### src/rtl/lc3b_types.sv
// Shared LC-3b types: register index, opcodes and the hazard shadow-pipe entry.
package lc3b_types;

  localparam int unsigned REG_W = 3;
  localparam int unsigned OPC_W = 4;

  typedef logic [REG_W-1:0] lc3b_reg;

  typedef enum logic [OPC_W-1:0] {
    OP_BR   = 4'b0000,
    OP_ADD  = 4'b0001,
    OP_LDB  = 4'b0010,
    OP_STB  = 4'b0011,
    OP_JSR  = 4'b0100,
    OP_AND  = 4'b0101,
    OP_LDR  = 4'b0110,
    OP_STR  = 4'b0111,
    OP_RTI  = 4'b1000,
    OP_NOT  = 4'b1001,
    OP_LDI  = 4'b1010,
    OP_STI  = 4'b1011,
    OP_JMP  = 4'b1100,
    OP_SHF  = 4'b1101,
    OP_LEA  = 4'b1110,
    OP_TRAP = 4'b1111
  } lc3b_opcode;

  // Destination-side summary of one in-flight instruction.
  typedef struct packed {
    logic    valid;
    lc3b_reg dest;
    logic    reg_write;
    logic    is_load;
    logic    mem_access;
  } hazard_entry_t;

endpackage

### src/rtl/sat_counter.sv
// Event counter that sticks at its maximum value instead of wrapping.
module sat_counter #(
  parameter int unsigned W = 16
) (
  input  logic         clk,
  input  logic         rst_n,
  input  logic         inc,
  output logic [W-1:0] count
);

  localparam logic [W-1:0] MAX_COUNT = '1;

  // Increment on each event until saturated.
  always_ff @(posedge clk or negedge rst_n) begin
    if (!rst_n) begin
      count <= '0;
    end else if (inc && (count != MAX_COUNT)) begin
      count <= count + W'(1);
    end
  end

endmodule

### src/rtl/hazard_control_unit.sv
// Stall/squash controller: load-use bubbles, data-memory wait stalls and
// taken-branch flushes, driven from a private shadow of EX/MEM/WB.
module hazard_control_unit
  import lc3b_types::*;
#(
  parameter int unsigned CNT_W = 16
) (
  input  logic             clk,
  input  logic             rst_n,
  input  logic             id_valid,
  input  lc3b_reg          id_sr1,
  input  lc3b_reg          id_sr2,
  input  logic             id_uses_sr1,
  input  logic             id_uses_sr2,
  input  lc3b_reg          id_dest,
  input  logic             id_reg_write,
  input  logic             id_is_load,
  input  logic             id_mem_access,
  input  logic             dmem_resp,
  input  logic             br_taken,
  output logic             stall_front,
  output logic             stall_back,
  output logic             bubble_ex,
  output logic             flush,
  output logic [CNT_W-1:0] stall_cycles,
  output logic [CNT_W-1:0] bubble_count,
  output logic [CNT_W-1:0] flush_count
);

  hazard_entry_t ex_q, mem_q, wb_q;
  hazard_entry_t ex_d, mem_d, wb_d;
  hazard_entry_t id_entry;
  logic          mem_wait;
  logic          load_use;
  logic          unused_shadow;

  // WB copy is tracked for completeness; only EX/MEM fields steer control.
  assign unused_shadow = ^{ex_q, mem_q, wb_q};

  // Pack the ID-stage fields the shadow needs.
  always_comb begin
    id_entry            = '0;
    id_entry.valid      = id_valid;
    id_entry.dest       = id_dest;
    id_entry.reg_write  = id_reg_write;
    id_entry.is_load    = id_is_load;
    id_entry.mem_access = id_mem_access;
  end

  // Raw hazard terms.
  assign mem_wait = mem_q.valid & mem_q.mem_access & ~dmem_resp;
  assign load_use = id_valid & ex_q.valid & ex_q.is_load & ex_q.reg_write &
                    ((id_uses_sr1 & (id_sr1 == ex_q.dest)) |
                     (id_uses_sr2 & (id_sr2 == ex_q.dest)));

  // Prioritised controls (mem_wait > br_taken > load_use) and shadow advance.
  always_comb begin
    stall_front = 1'b0;
    stall_back  = 1'b0;
    bubble_ex   = 1'b0;
    flush       = 1'b0;
    ex_d        = id_entry;
    mem_d       = ex_q;
    wb_d        = mem_q;
    if (mem_wait) begin
      stall_front = 1'b1;
      stall_back  = 1'b1;
      ex_d        = ex_q;
      mem_d       = mem_q;
      wb_d        = wb_q;
    end else if (br_taken) begin
      flush = 1'b1;
      ex_d  = '0;
      mem_d = '0;
    end else if (load_use) begin
      stall_front = 1'b1;
      bubble_ex   = 1'b1;
      ex_d        = '0;
    end
  end

  // Shadow pipe registers.
  always_ff @(posedge clk or negedge rst_n) begin
    if (!rst_n) begin
      ex_q  <= '0;
      mem_q <= '0;
      wb_q  <= '0;
    end else begin
      ex_q  <= ex_d;
      mem_q <= mem_d;
      wb_q  <= wb_d;
    end
  end

  sat_counter #(.W(CNT_W)) u_stall_cnt (
    .clk   (clk),
    .rst_n (rst_n),
    .inc   (mem_wait),
    .count (stall_cycles)
  );

  sat_counter #(.W(CNT_W)) u_bubble_cnt (
    .clk   (clk),
    .rst_n (rst_n),
    .inc   (bubble_ex),
    .count (bubble_count)
  );

  sat_counter #(.W(CNT_W)) u_flush_cnt (
    .clk   (clk),
    .rst_n (rst_n),
    .inc   (flush),
    .count (flush_count)
  );

endmodule
### config.mk
export PLATFORM = asap7
export DESIGN_NAME = hazard_control_unit
export DESIGN_NICKNAME = d
export VERILOG_FILES = /design/src/rtl/lc3b_types.sv /design/src/rtl/sat_counter.sv /design/src/rtl/hazard_control_unit.sv
export SDC_FILE = /design/constraint.sdc
export NUM_CORES = 1
export LEC_CHECK = 0
export BUFFER_PORTS_ARGS = -buffer_cell BUFx2_ASAP7_75t_R
export CORE_MARGIN = 3
export CORE_UTILIZATION = 53
export CORNER = WC
export CTS_CLUSTER_SIZE = 14
export DETAILED_ROUTE_END_ITERATION = 8
export HOLD_SLACK_MARGIN = 3.0
export PLACE_DENSITY = 0.86
export SYNTH_ARGS = -nofsm -noshare
export SYNTH_HDL_FRONTEND = slang
export SYNTH_SLANG_ARGS = --single-unit
### constraint.sdc
# times in ps, capacitances in fF
create_clock -name clk -period 1140 [get_ports clk]
set_clock_uncertainty 10 [all_clocks]
set_input_delay 0 -clock clk [delete_from_list [all_inputs] [get_ports clk]]
set_output_delay 0 -clock clk [all_outputs]
set_load 1 [all_outputs]
=== After elaboration in Yosys (flattened, before gate mapping) ===
Cells that the tools add are included.

* Div/mod/pow operators: 0
* $mul: 0
* Magnitude comparators: 0
* Eq/ne operators: 5
* Bitwise gates (word level): 10
* Add/subtract/negate cells: 3
* Muxes and demuxes: 10
* Shifts and indexed selects: 0
* Reductions and logical operators: 3

{| class="wikitable"
|+ Operators by type and width
! operator !! count
|-
| $add 16x1->16 const B || 3
|-
| $ne 16x16->1 const B || 3
|-
| $mux 7 || 3
|-
| $and 1x1->1 || 8
|-
| $mux 1 || 7
|-
| $eq 3x3->1 || 2
|-
| $logic_and 1x1->1 || 3
|-
| $not 1->1 || 1
|-
| $or 1x1->1 || 1
|}

* Bits in read-only memories: 0
* Output and inout port bits: 52
* Memories kept: 0
* Logic and storage cells: 41
* Bits of input ports: 19
* Register bits: 57
* Bits in latches: 0
* Bits in writable memories: 0

=== Longest topological paths before layout ===
Gate-level depths: netlist of run 1.

* Word-level depth: 8
* Depth in mapped cells: 8
* Mapped depth without buffers: 6

=== Cells and area by module ===
From an unflattened synthesis of run 1, not the netlist that was laid out.

* Cells, all modules: 288
* Area, all modules: 44.046 um^2

{| class="wikitable"
|+ By module, submodules not included
! module !! times used !! cells each !! seq. area each (um^2) !! area an instance (um^2)
|-
| sat_counter || 3 || 79 || 6.065 || 12.101
|-
| hazard_control_unit || 1 || 51 || 3.412 || 7.742
|}

=== Worst setup path before layout of run 1 ===
No wires, ideal clock.

* Path type: register to register
* From: reg u_stall_cnt.count[1]
* To: reg u_stall_cnt.count[7]
* Path slack: 631.4 ps
* Cell stages (with the launch flop): 7
* Period minus slack after synthesis: 508.6 ps
* Data required time: 1092.6 ps
* Data arrival time: 461.2 ps
* Buffers on the path: 0
* Setup time: 37.4 ps
* Path through: DFFASRHQNx1 -> OR4x1 -> OR5x1 -> OAI21x1 -> OR3x2 -> OR3x2 -> XNOR2x1

* Cells in the longest elaborated chain, start to end: 2
* Elaborated cells between the ends (all ways): 3
* Classes of those cells: 1 x add/sub; 1 x eq/ne; 1 x reduce/logical

{| class="wikitable"
|+ Ends and longest elaborated chain
! what !! line !! RTL
|-
| start: declaration || sat_counter.sv:8 || <nowiki>output logic [W-1:0] count</nowiki>
|-
| start signal: assignment || sat_counter.sv:18 || <nowiki>count <= count + W'(1);</nowiki>
|-
| parallel branches: the longest is 2 deep, another holds $add 16x1->16 || n/a ||
|}

Parallel ways; which one is timed is not known.
A chain may end at the register's enable or synchronous reset.

=== Worst setup path in the final report of run 1 ===
Same ends and word-level chain as after synthesis.

==> results.sh, run 1 <==
export IMPL_grtUsageTotal_pct=5.30
export IMPL_slowest_delay_ps=118
export IMPL_synthDistinctLibCells=24
export IMPL_coreArea_sq_um=72.8
export IMPL_r2r_start="u_stall_cnt.count[1]"
export IMPL_synth_top_area_share_pct=53.0
export IMPL_clkTransAtPathRegs_ps=46
export IMPL_slew_headroom_pct=25.2
export IMPL_yosys_area_share_simple_pct=17.3
export IMPL_layout_cells_non_filler=498
export IMPL_clk_latency_ps=91
export IMPL_power_density_mw_per_mm2=1960
export IMPL_place_area_sq_um=49.9
export IMPL_overflow=0
export IMPL_synth_seq_cells=57
export IMPL_die_area_sq_um=218
export IMPL_worstMarginPinSlew_ps=239
export IMPL_wl_per_cell_um=1.89
export IMPL_power_clock_fraction_pct=35.5
export IMPL_hp_class="primary input to asynchronous set/reset pin"
export IMPL_syn_cell_area_sq_um=40.8
export IMPL_grt_pass1_vias=2814
export IMPL_fmax_mhz=1860
export IMPL_worstPathRequired_ps=1192
export IMPL_fin_crit_sh_pct=47.1
export IMPL_cts_tree="done"
export IMPL_synth_comb_area_leader="simple AND/OR/NAND/NOR gates"
export IMPL_wl_m2_um=291
export IMPL_design_area_sq_um=54.3
export IMPL_via_per_inst=5.92
export IMPL_nNetsFinal=450
export IMPL_post_place_ws_ps=608
export IMPL_p_switching_uw=31.4
export IMPL_rsz0062_at_grt="false"
export IMPL_tns_ps=0
export IMPL_grt_max_degree=36
export IMPL_synth_compound_area_share_pct=8.91
export IMPL_rows=31
export IMPL_crit_path_start_kind="flop"
export IMPL_pin_count=71
export IMPL_drt_iter0_drc=107
export IMPL_rrSetupSlack_ps=603
export IMPL_drive_gt1_share_pct=40.6
export IMPL_ys_warnings_count=1
export IMPL_die_width_um=14.8
export IMPL_fin_ws_ps=603
export IMPL_r2r_end="u_stall_cnt.count[7]"
export IMPL_vias=2950
export IMPL_cts_buffers=9
export IMPL_internal_power_uw=74.6
export IMPL_place_inst=446
export IMPL_critPathBufInv=0
export IMPL_grt_pass1_wl_um=1450
export IMPL_cp_arrival_ps=589
export IMPL_finalHoldViolations=0
export IMPL_dr_wl_m3_um=467
export IMPL_ir_drop_mv=0.649
export IMPL_clock_sinks=57
export IMPL_globalplace_congestion=0.534
export IMPL_p_sw_share_pct=29.5
export IMPL_r2r_cells=6
export IMPL_portBuffers=70
export IMPL_critical_path_class="flop to flop"
export IMPL_cts_root_buf="BUFx2"
export IMPL_leakage_nw=567
export IMPL_power_frac_comb_pct=22.0
export IMPL_firstDrtPassIters=4
export IMPL_setup_viol=0
export IMPL_fin_crit_ps=537
export IMPL_h_tree_depth=3
export IMPL_yosysMostFrequentCell="INVx1"
export IMPL_synth_area_per_cell_sq_um=0.156
export IMPL_diodes=0
export IMPL_start_util_pct=56.0
export IMPL_synth_commonest_cells="INVx1, DFFASRHQNx1, XNOR2x2, OR3x1, OAI21x1"
export IMPL_ant_nets=0
export IMPL_p_seq_share_pct=42.5
export IMPL_synth_main_ff_cell="DFFASRHQNx1"
export IMPL_cp_common_cell="OR3x2"
export IMPL_dr_wl_m4_um=120
export IMPL_path_max_fanout=9
export IMPL_synth_area_leaders="DFFASRHQNx1, XNOR2x2, INVx1"
export IMPL_synth_adder_area_share_pct=0
export IMPL_hpwl_um=717
export IMPL_slew_viol_final=0
export IMPL_synth_xor_area_share_pct=13.4
export IMPL_maxCapViolations=0
export IMPL_fill_cells=363
export IMPL_synth_cells=261
export IMPL_status="complete, no violations"
export IMPL_crit_chain="OR4x1, OR5x1, OAI21x1, OR3x2, OR3x2, XNOR2x1"
export IMPL_yosys_area_top_type="DFFASRHQNx1"
export IMPL_synthToLayoutAreaGrowth_pct=33.3
export IMPL_slowest_stage="DFFASRHQNx1"
export IMPL_totalWireLength_um=940
export IMPL_drc=0
export IMPL_yosysSeqAreaShare_pct=53.0
export IMPL_cts_buffer_depth=2
export IMPL_fin_hold_ws_ps=5.44
export IMPL_async_reset_ff_share_pct=100
export IMPL_die_h_um=14.8
export IMPL_endpoint_kind="flop"
export IMPL_cp_top_family="simple AND/OR/NAND/NOR gates"
## final cells by class
cell class | count | area, sq um | share of cell area (%)
timing repair buffer | 107 | 7.81 | 14.4
tap | 62 | 1.81 | 3.33
tie | 57 | 2.49 | 4.59
clock buffer | 16 | 1.84 | 3.38
sequential | 57 | 21.6 | 39.8
multi-input combinational | 140 | 16.2 | 29.8
inverter | 59 | 2.58 | 4.75
## layout by cell type (no fill, tap or decap)
cell type / Yosys / final
TIEHIx1: 1 / 57
BUFx10: 0 / 2
XOR2x2: 6 / 6
AND2x2: 14 / 14
OR2x2: 3 / 3
OR5x1: 8 / 8
AO22x1: 7 / 7
AO21x1: 2 / 2
NOR2x1: 6 / 6
OR3x1: 19 / 19
AND4x1: 3 / 3
BUFx8: 0 / 4
BUFx3: 1 / 1
AOI21x1: 2 / 2
OR3x2: 3 / 3
NAND2x1: 4 / 4
OA21x2: 2 / 2
AND3x1: 2 / 2
DFFASRHQNx1: 57 / 57
INVx1: 59 / 59
OR4x1: 13 / 13
BUFx2: 2 / 116
XNOR2x1: 2 / 2
OAI21x1: 18 / 18
XNOR2x2: 26 / 26
## cell families (layout without fill, tap and decap cells)
family,after synthesis,in the layout
simple gates,75,75
buf+inv,63,182
flops,57,57
xor+xnor,34,34
compound gates,31,31
other cells,1,57
## power groups by stage
stage | Sequential (mW) | Clock, mW | Combinational (mW)
final | 0.0453 | 0.0378 | 0.0235
after floorplan | 0.0455 | 0 | 0.0140
after global routing | 0.0456 | 0.0395 | 0.0252
after CTS | 0.0451 | 0.0380 | 0.0236
after global placement | 0.0460 | 0 | 0.0215
after detailed placement | 0.0462 | 0 | 0.0218
## through the flow
stage | utilization, % | total power [mW]
finish | 74.7 | 0.107
global route | 74.7 | 0.110
CTS | 74.7 | 0.107
detailed placement | 68.5 | 0.0681
global placement | 68.5 | 0.0674
floorplan | - | 0.0595
## routing by layer
layer	part of all wire, %	track usage, %	vias to the layer above
M3	50	10.8	199
M1	-	-	1119
M4	13	3.03	53
M6	0	0	0
M7	0	0	-
M5	6.4	2.12	0
M2	31	9.87	1579
## repair_timing
action,in CTS,in global routing
hold buffers,36,0
hold endpoints to repair,34,0
setup buffers,0,0
gates resized for setup,0,0
## state kept, by name, indices dropped and copies added (netlist names)
signal,cells
u_bubble_cnt.count,16
u_flush_cnt.count,16
u_stall_cnt.count,16
ex_q,7
mem_q,2
## how the worst max path moves through the flow
| stage | start | to | slack [ps] | cells after the start |
|---|---|---|---|---|
| floorplan | u_stall_cnt.count[1] | u_stall_cnt.count[7] | 631 | 6 |
| global placement | u_stall_cnt.count[1] | u_stall_cnt.count[7] | 619 | 6 |
| detailed placement | u_stall_cnt.count[1] | u_stall_cnt.count[7] | 608 | 6 |
| CTS | u_stall_cnt.count[1] | u_stall_cnt.count[7] | 604 | 6 |
| global route | u_bubble_cnt.count[1] | u_bubble_cnt.count[7] | 589 | 6 |
| finish | u_stall_cnt.count[1] | u_stall_cnt.count[7] | 603 | 6 |
## worst min-delay path, cell delays in order
cell and delay (ps):
BUFx2 19, BUFx2 23, BUFx2 23, BUFx3 24
BUFx2 74
(Power assumes the default switching activity.)
==> run 2: changes to the inputs <==
- clock period: 1140 -> 500 ps (I/O delays scaled with it)
==> run 2 against run 1 <==
Die area unchanged. Core utilization up 2.4 points. Combinational power rose to 2.6 times the previous value. Sequential share of layout area shrank 1.3 points. Register-to-register slack got worse by 590 ps. Non-clock buffer count grew 26. Via count up 5.4%.
==> results.sh, run 2 (synthesis gave the netlist of run 1 again) <==
export IMPL_regArea_sq_um=21.6
export IMPL_drt_iter0_drc=57
export IMPL_critical_path_class="flop to flop"
export IMPL_grt_pass1_vias=2965
export IMPL_pin_count=71
export IMPL_crit_path_start_kind="flop"
export IMPL_start_util_pct=56.0
export IMPL_multi_input_area_sq_um=16.2
export IMPL_fmax_mhz=2040
export IMPL_path_max_fanout=3
export IMPL_cp_endpoint="u_stall_cnt.count[15]"
export IMPL_rsz0062_at_grt="false"
export IMPL_grt_max_degree=47
export IMPL_vias=3109
export IMPL_critPathBufInv=0
export IMPL_total_power_uw=238
export IMPL_wl_per_cell_um=1.88
export IMPL_cp_common_cell="OR4x1"
export IMPL_slew_headroom_pct=65.2
export IMPL_status="complete, no violations"
export IMPL_ant_nets=0
export IMPL_worstMarginPinSlew_ps=111
export IMPL_fin_ws_ps=9.21
export IMPL_hpwl_um=768
export IMPL_post_place_ws_ps=10.7
export IMPL_fill_cells=360
export IMPL_final_common_cell="BUFx2"
export IMPL_crit_cells=6
export IMPL_slew_viol_final=0
export IMPL_totalWireLength_um=985
export IMPL_cts_buffer_depth=2
export IMPL_cp_arrival_ps=543
export IMPL_maxCapViolations=0
export IMPL_h_tree_depth=3
export IMPL_rows=31
export IMPL_hold_path_cell_count=5
export IMPL_overflow=0
export IMPL_portBuffers=70
export IMPL_via_per_inst=5.93
export IMPL_cts_buffers=9
export IMPL_endpoint_kind="flop"
export IMPL_r2r_end="u_stall_cnt.count[15]"
export IMPL_crit_chain="OR4x1, OR5x1, OR4x1, OR3x1, NOR2x1, OR2x2"
export IMPL_r2r_cells=6
export IMPL_place_area_sq_um=51.5
export IMPL_rrSetupSlack_ps=9
export IMPL_r2r_start="u_stall_cnt.count[3]"
export IMPL_clk_latency_ps=92
export IMPL_firstDrtPassIters=4
export IMPL_hp_class="primary input to flop"
export IMPL_worstPathRequired_ps=552
export IMPL_grt_pass1_wl_um=1490
export IMPL_startpoint="u_stall_cnt.count[3]"
export IMPL_clkTransAtPathRegs_ps=49
export IMPL_die_width_um=14.8
export IMPL_coreArea_sq_um=72.8
export IMPL_fin_crit_sh_pct=98.2
export IMPL_grtUsageTotal_pct=5.43
export IMPL_power_density_mw_per_mm2=4240
export IMPL_cts_tree="done"
export IMPL_cts_root_buf="BUFx2"
export IMPL_slowest_stage="DFFASRHQNx1"
export IMPL_nNetsFinal=476
export IMPL_design_area_sq_um=56.1
export IMPL_die_h_um=14.8
export IMPL_final_util_pct=77.1
export IMPL_drive_gt1_share_pct=44.2
export IMPL_setup_viol=0
export IMPL_wl_m2_um=279
export IMPL_ir_drop_mv=1.32
export IMPL_synthToLayoutAreaGrowth_pct=37.6
export IMPL_dr_wl_m4_um=143
export IMPL_finalHoldViolations=0
export IMPL_top_regs="u_bubble_cnt.count: 16 flops, u_flush_cnt.count: 16 flops, u_stall_cnt.count: 16 flops"
export IMPL_dr_wl_m3_um=496
export IMPL_tns_ps=0
export IMPL_drc=0
export IMPL_clock_sinks=57
export IMPL_cp_top_family="simple AND/OR/NAND/NOR gates"
export IMPL_die_area_sq_um=218
export IMPL_leakage_nw=607
export IMPL_diodes=0
export IMPL_globalplace_congestion=0.544
export IMPL_fin_crit_ps=491
export IMPL_mostFrequentLayoutCells="BUFx2, INVx1, DFFASRHQNx1, TIEHIx1, XNOR2x2"
export IMPL_slowest_delay_ps=104
[run 2: cell type report]
cell class                      count  area share, %
Timing Repair Buffer              133           17.4
Clock inverter                      3          0.442
Clock buffer                       13           2.47
Inverter                           59           4.60
Tap cell                           62           3.22
Sequential cell                    57           38.5
Tie cell                           57           4.44
Multi-Input combinational cell    140           28.9
[run 2: metrics by stage]
stage / cells / hold WS, ps
floorplan: 317 / -38.2
global placement: 468 / 24.7
detailed placement: 468 / 25.0
CTS: 520 / 4.02
global route: 524 / 3.60
finish: 524 / 8.31
[run 2: worst min-delay path by stage]
stage                 startpoint                    to  slack (ps)
floorplan                  rst_n               ex_q[0]         -38
global placement    id_reg_write               ex_q[2]          25
detailed placement    id_is_load               ex_q[1]          25
CTS                     id_valid               ex_q[6]           4
global route            br_taken  u_flush_cnt.count[0]           4
finish                  br_taken  u_flush_cnt.count[0]           8
[run 2: repair_timing]
| action | 4_1_cts | 5_1_grt |
|---|---|---|
| setup endpoints to repair | 0 | 8 |
| setup buffers | 0 | 3 |
| hold buffers | 36 | 1 |
| endpoints found under the hold margin | 57 | 1 |
[run 2: power by group]
group          internal [mW]  switching [mW]
combinational         0.0327          0.0280
clock                 0.0386          0.0392
sequential            0.0917         0.00724
total                  0.163          0.0745
[run 2: tightest hold or removal path, delay by kind of cell]
kind                   cells  cell delay, ps
and+or+nand+nor            2              65
buffers and inverters      2              56
AOI/OAI and AO/OA          1              18
[run 2: routing by layer]
layer	vias to the layer above	GRT usage (%)	share of wire, %
M7	-	0	0
M6	0	0	0
M4	56	3.42	15
M5	2	2.42	6.5
M2	1691	9.39	28
M3	189	11.3	50
M1	1171	-	-
==> run 3: changes to the inputs <==
- CORE_UTILIZATION: 53 -> 30
- PLACE_DENSITY: 0.86 -> 0.58
==> run 3 against run 2 <==
Maximum frequency rose by 0.44%. Sequential cell count unchanged. Critical endpoint is now u_bubble_cnt.count[7]. Critical path type unchanged. Global-route usage shrank 1.6 points. Die area grew 43%. Clock-buffer cell count up 1. Combinational power is 1% lower.
==> results.sh, run 3 (synthesis gave the netlist of run 1 again) <==
export IMPL_drc=0
export IMPL_firstDrtPassIters=2
export IMPL_tns_ps=0
export IMPL_die_area_sq_um=312
export IMPL_final_common_cell="BUFx2"
export IMPL_p_switching_uw=69.2
export IMPL_clkTransAtPathRegs_ps=28
export IMPL_fin_ws_ps=11.4
export IMPL_worstPathRequired_ps=549
export IMPL_cts_tree="done"
export IMPL_synthToLayoutAreaGrowth_pct=38.6
export IMPL_worstMarginPinSlew_ps=108
export IMPL_cts_buffer_depth=2
export IMPL_hp_class="primary input to flop"
export IMPL_critical_path_class="flop to flop"
export IMPL_hpwl_um=762
export IMPL_power_frac_comb_pct=26.1
export IMPL_cts_root_buf="BUFx4"
export IMPL_ant_nets=0
export IMPL_p_seq_share_pct=42.8
export IMPL_wl_per_cell_um=1.77
export IMPL_slowest_stage="DFFASRHQNx1"
export IMPL_place_area_sq_um=52.2
export IMPL_maxCapViolations=0
export IMPL_status="complete, no violations"
export IMPL_fill_cells=689
export IMPL_clock_sinks=57
export IMPL_crit_path_start_kind="flop"
export IMPL_fin_crit_ps=489
export IMPL_die_h_um=17.7
export IMPL_p_sw_share_pct=29.8
export IMPL_grtUsageTotal_pct=3.82
export IMPL_finalHoldViolations=0
export IMPL_pin_count=71
export IMPL_ir_drop_mv=1.69
export IMPL_path_max_fanout=14
export IMPL_globalplace_congestion=0.542
export IMPL_via_per_inst=5.46
export IMPL_portBuffers=70
export IMPL_top_regs="u_bubble_cnt.count: 16 flops, u_flush_cnt.count: 16 flops, u_stall_cnt.count: 16 flops"
export IMPL_fmax_mhz=2050
export IMPL_fin_hold_ws_ps=8.15
export IMPL_totalWireLength_um=960
export IMPL_h_tree_depth=3
export IMPL_cts_buffers=9
export IMPL_rows=42
export IMPL_internal_power_uw=163
export IMPL_setup_viol=0
export IMPL_final_util_pct=42.9
export IMPL_coreArea_sq_um=132
export IMPL_slew_viol_final=0
export IMPL_drive_gt1_share_pct=43.6
export IMPL_endpoint_kind="flop"
export IMPL_vias=2967
export IMPL_power_density_mw_per_mm2=4110
export IMPL_grt_pass1_wl_um=1470
export IMPL_hold_path_cell_count=5
export IMPL_post_place_ws_ps=8.56
export IMPL_clk_latency_ps=87
export IMPL_design_area_sq_um=56.5
export IMPL_grt_max_degree=45
export IMPL_drt_iter0_drc=65
export IMPL_slew_headroom_pct=66.3
export IMPL_nNetsFinal=475
export IMPL_slowest_delay_ps=108
export IMPL_crit_chain="XOR2x2, AND4x1, OAI21x1, OR3x2, OR5x1, XNOR2x2"
export IMPL_cp_arrival_ps=537
export IMPL_overflow=0
export IMPL_mostFrequentLayoutCells="BUFx2, INVx1, DFFASRHQNx1, TIEHIx1, XNOR2x2"
export IMPL_grt_pass1_vias=2948
export IMPL_leakage_nw=604
export IMPL_r2r_cells=6
export IMPL_die_width_um=17.7
export IMPL_power_clock_fraction_pct=31.2
export IMPL_fin_crit_sh_pct=97.7
export IMPL_start_util_pct=31.0
export IMPL_diodes=0
## run 3: cell types whose count changed in the layout (fill, tap and decap cells not counted)
cell / change
BUFx4: +9
BUFx2: -7
BUFx8: -3
INVx4: -2
BUFx6f: +1
INVx3: -1
OR3x1: +1
OR3x2: -1
## run 3: critical path: cells and delay by family (launching register included)
kind / cells / cell delay, ps
compound gates: 1 / 21
simple gates: 3 / 213
flops: 1 / 108
xor+xnor: 2 / 106
## run 3: power groups by stage
| stage | sequential [mW] | combinational [mW] | clock [mW] |
|---|---|---|---|
| finish | 0.0993 | 0.0606 | 0.0724 |
| global route | 0.100 | 0.0657 | 0.0781 |
| CTS | 0.0996 | 0.0621 | 0.0741 |
| detailed placement | 0.102 | 0.0580 | 0 |
| global placement | 0.101 | 0.0575 | 0 |
| floorplan | 0.104 | 0.0316 | 0 |
## run 3: layer usage
layer	share of wire (%)	global-route usage (%)	wire length, um	vias to the layer above
M2	34	6.85	331	1596
M3	47	7.55	452	135
M5	6.7	1.89	64	4
M1	-	-	-	1169
M7	0	0	0	-
M4	11	2.49	110	63
M6	0	0	0	0
## run 3: area by class of cell
class	count	area, sq um	area share [%]
Sequential cell	57	21.6	38.2
Multi-Input combinational cell	140	16.2	28.6
Timing Repair Buffer	132	9.78	17.3
Inverter	59	2.58	4.57
Tie cell	57	2.49	4.41
Tap cell	84	2.45	4.33
Clock buffer	14	1.41	2.50
## run 3: repair_timing
item / CTS / global route
setup endpoints to repair: 0 / 2
setup buffers: 0 / 4
hold buffers: 33 / 1
hold endpoints to repair: 57 / 1
## run 3: worst paths after layout
| path | endpoint | start | slack (ps) |
|---|---|---|---|
| worst max-delay path | u_bubble_cnt.count[7] | ex_q[4] | 11 |
| worst min-delay path | ex_q[0] | id_mem_access | 8 |
| worst max register to register | u_bubble_cnt.count[7] | ex_q[4] | 11 |
| worst min register to register | u_flush_cnt.count[15] | u_flush_cnt.count[14] | 77 |
| max in group asynchronous | u_flush_cnt.count[2] | rst_n | 369 |
| min in group asynchronous | mem_q[0] | rst_n | 24 |
## run 3: stage by stage
stage,std cells,power [mW]
after global routing,543,0.244
after CTS,538,0.236
after floorplan,317,0.135
final,543,0.232
after global placement,491,0.159
after detailed placement,491,0.160
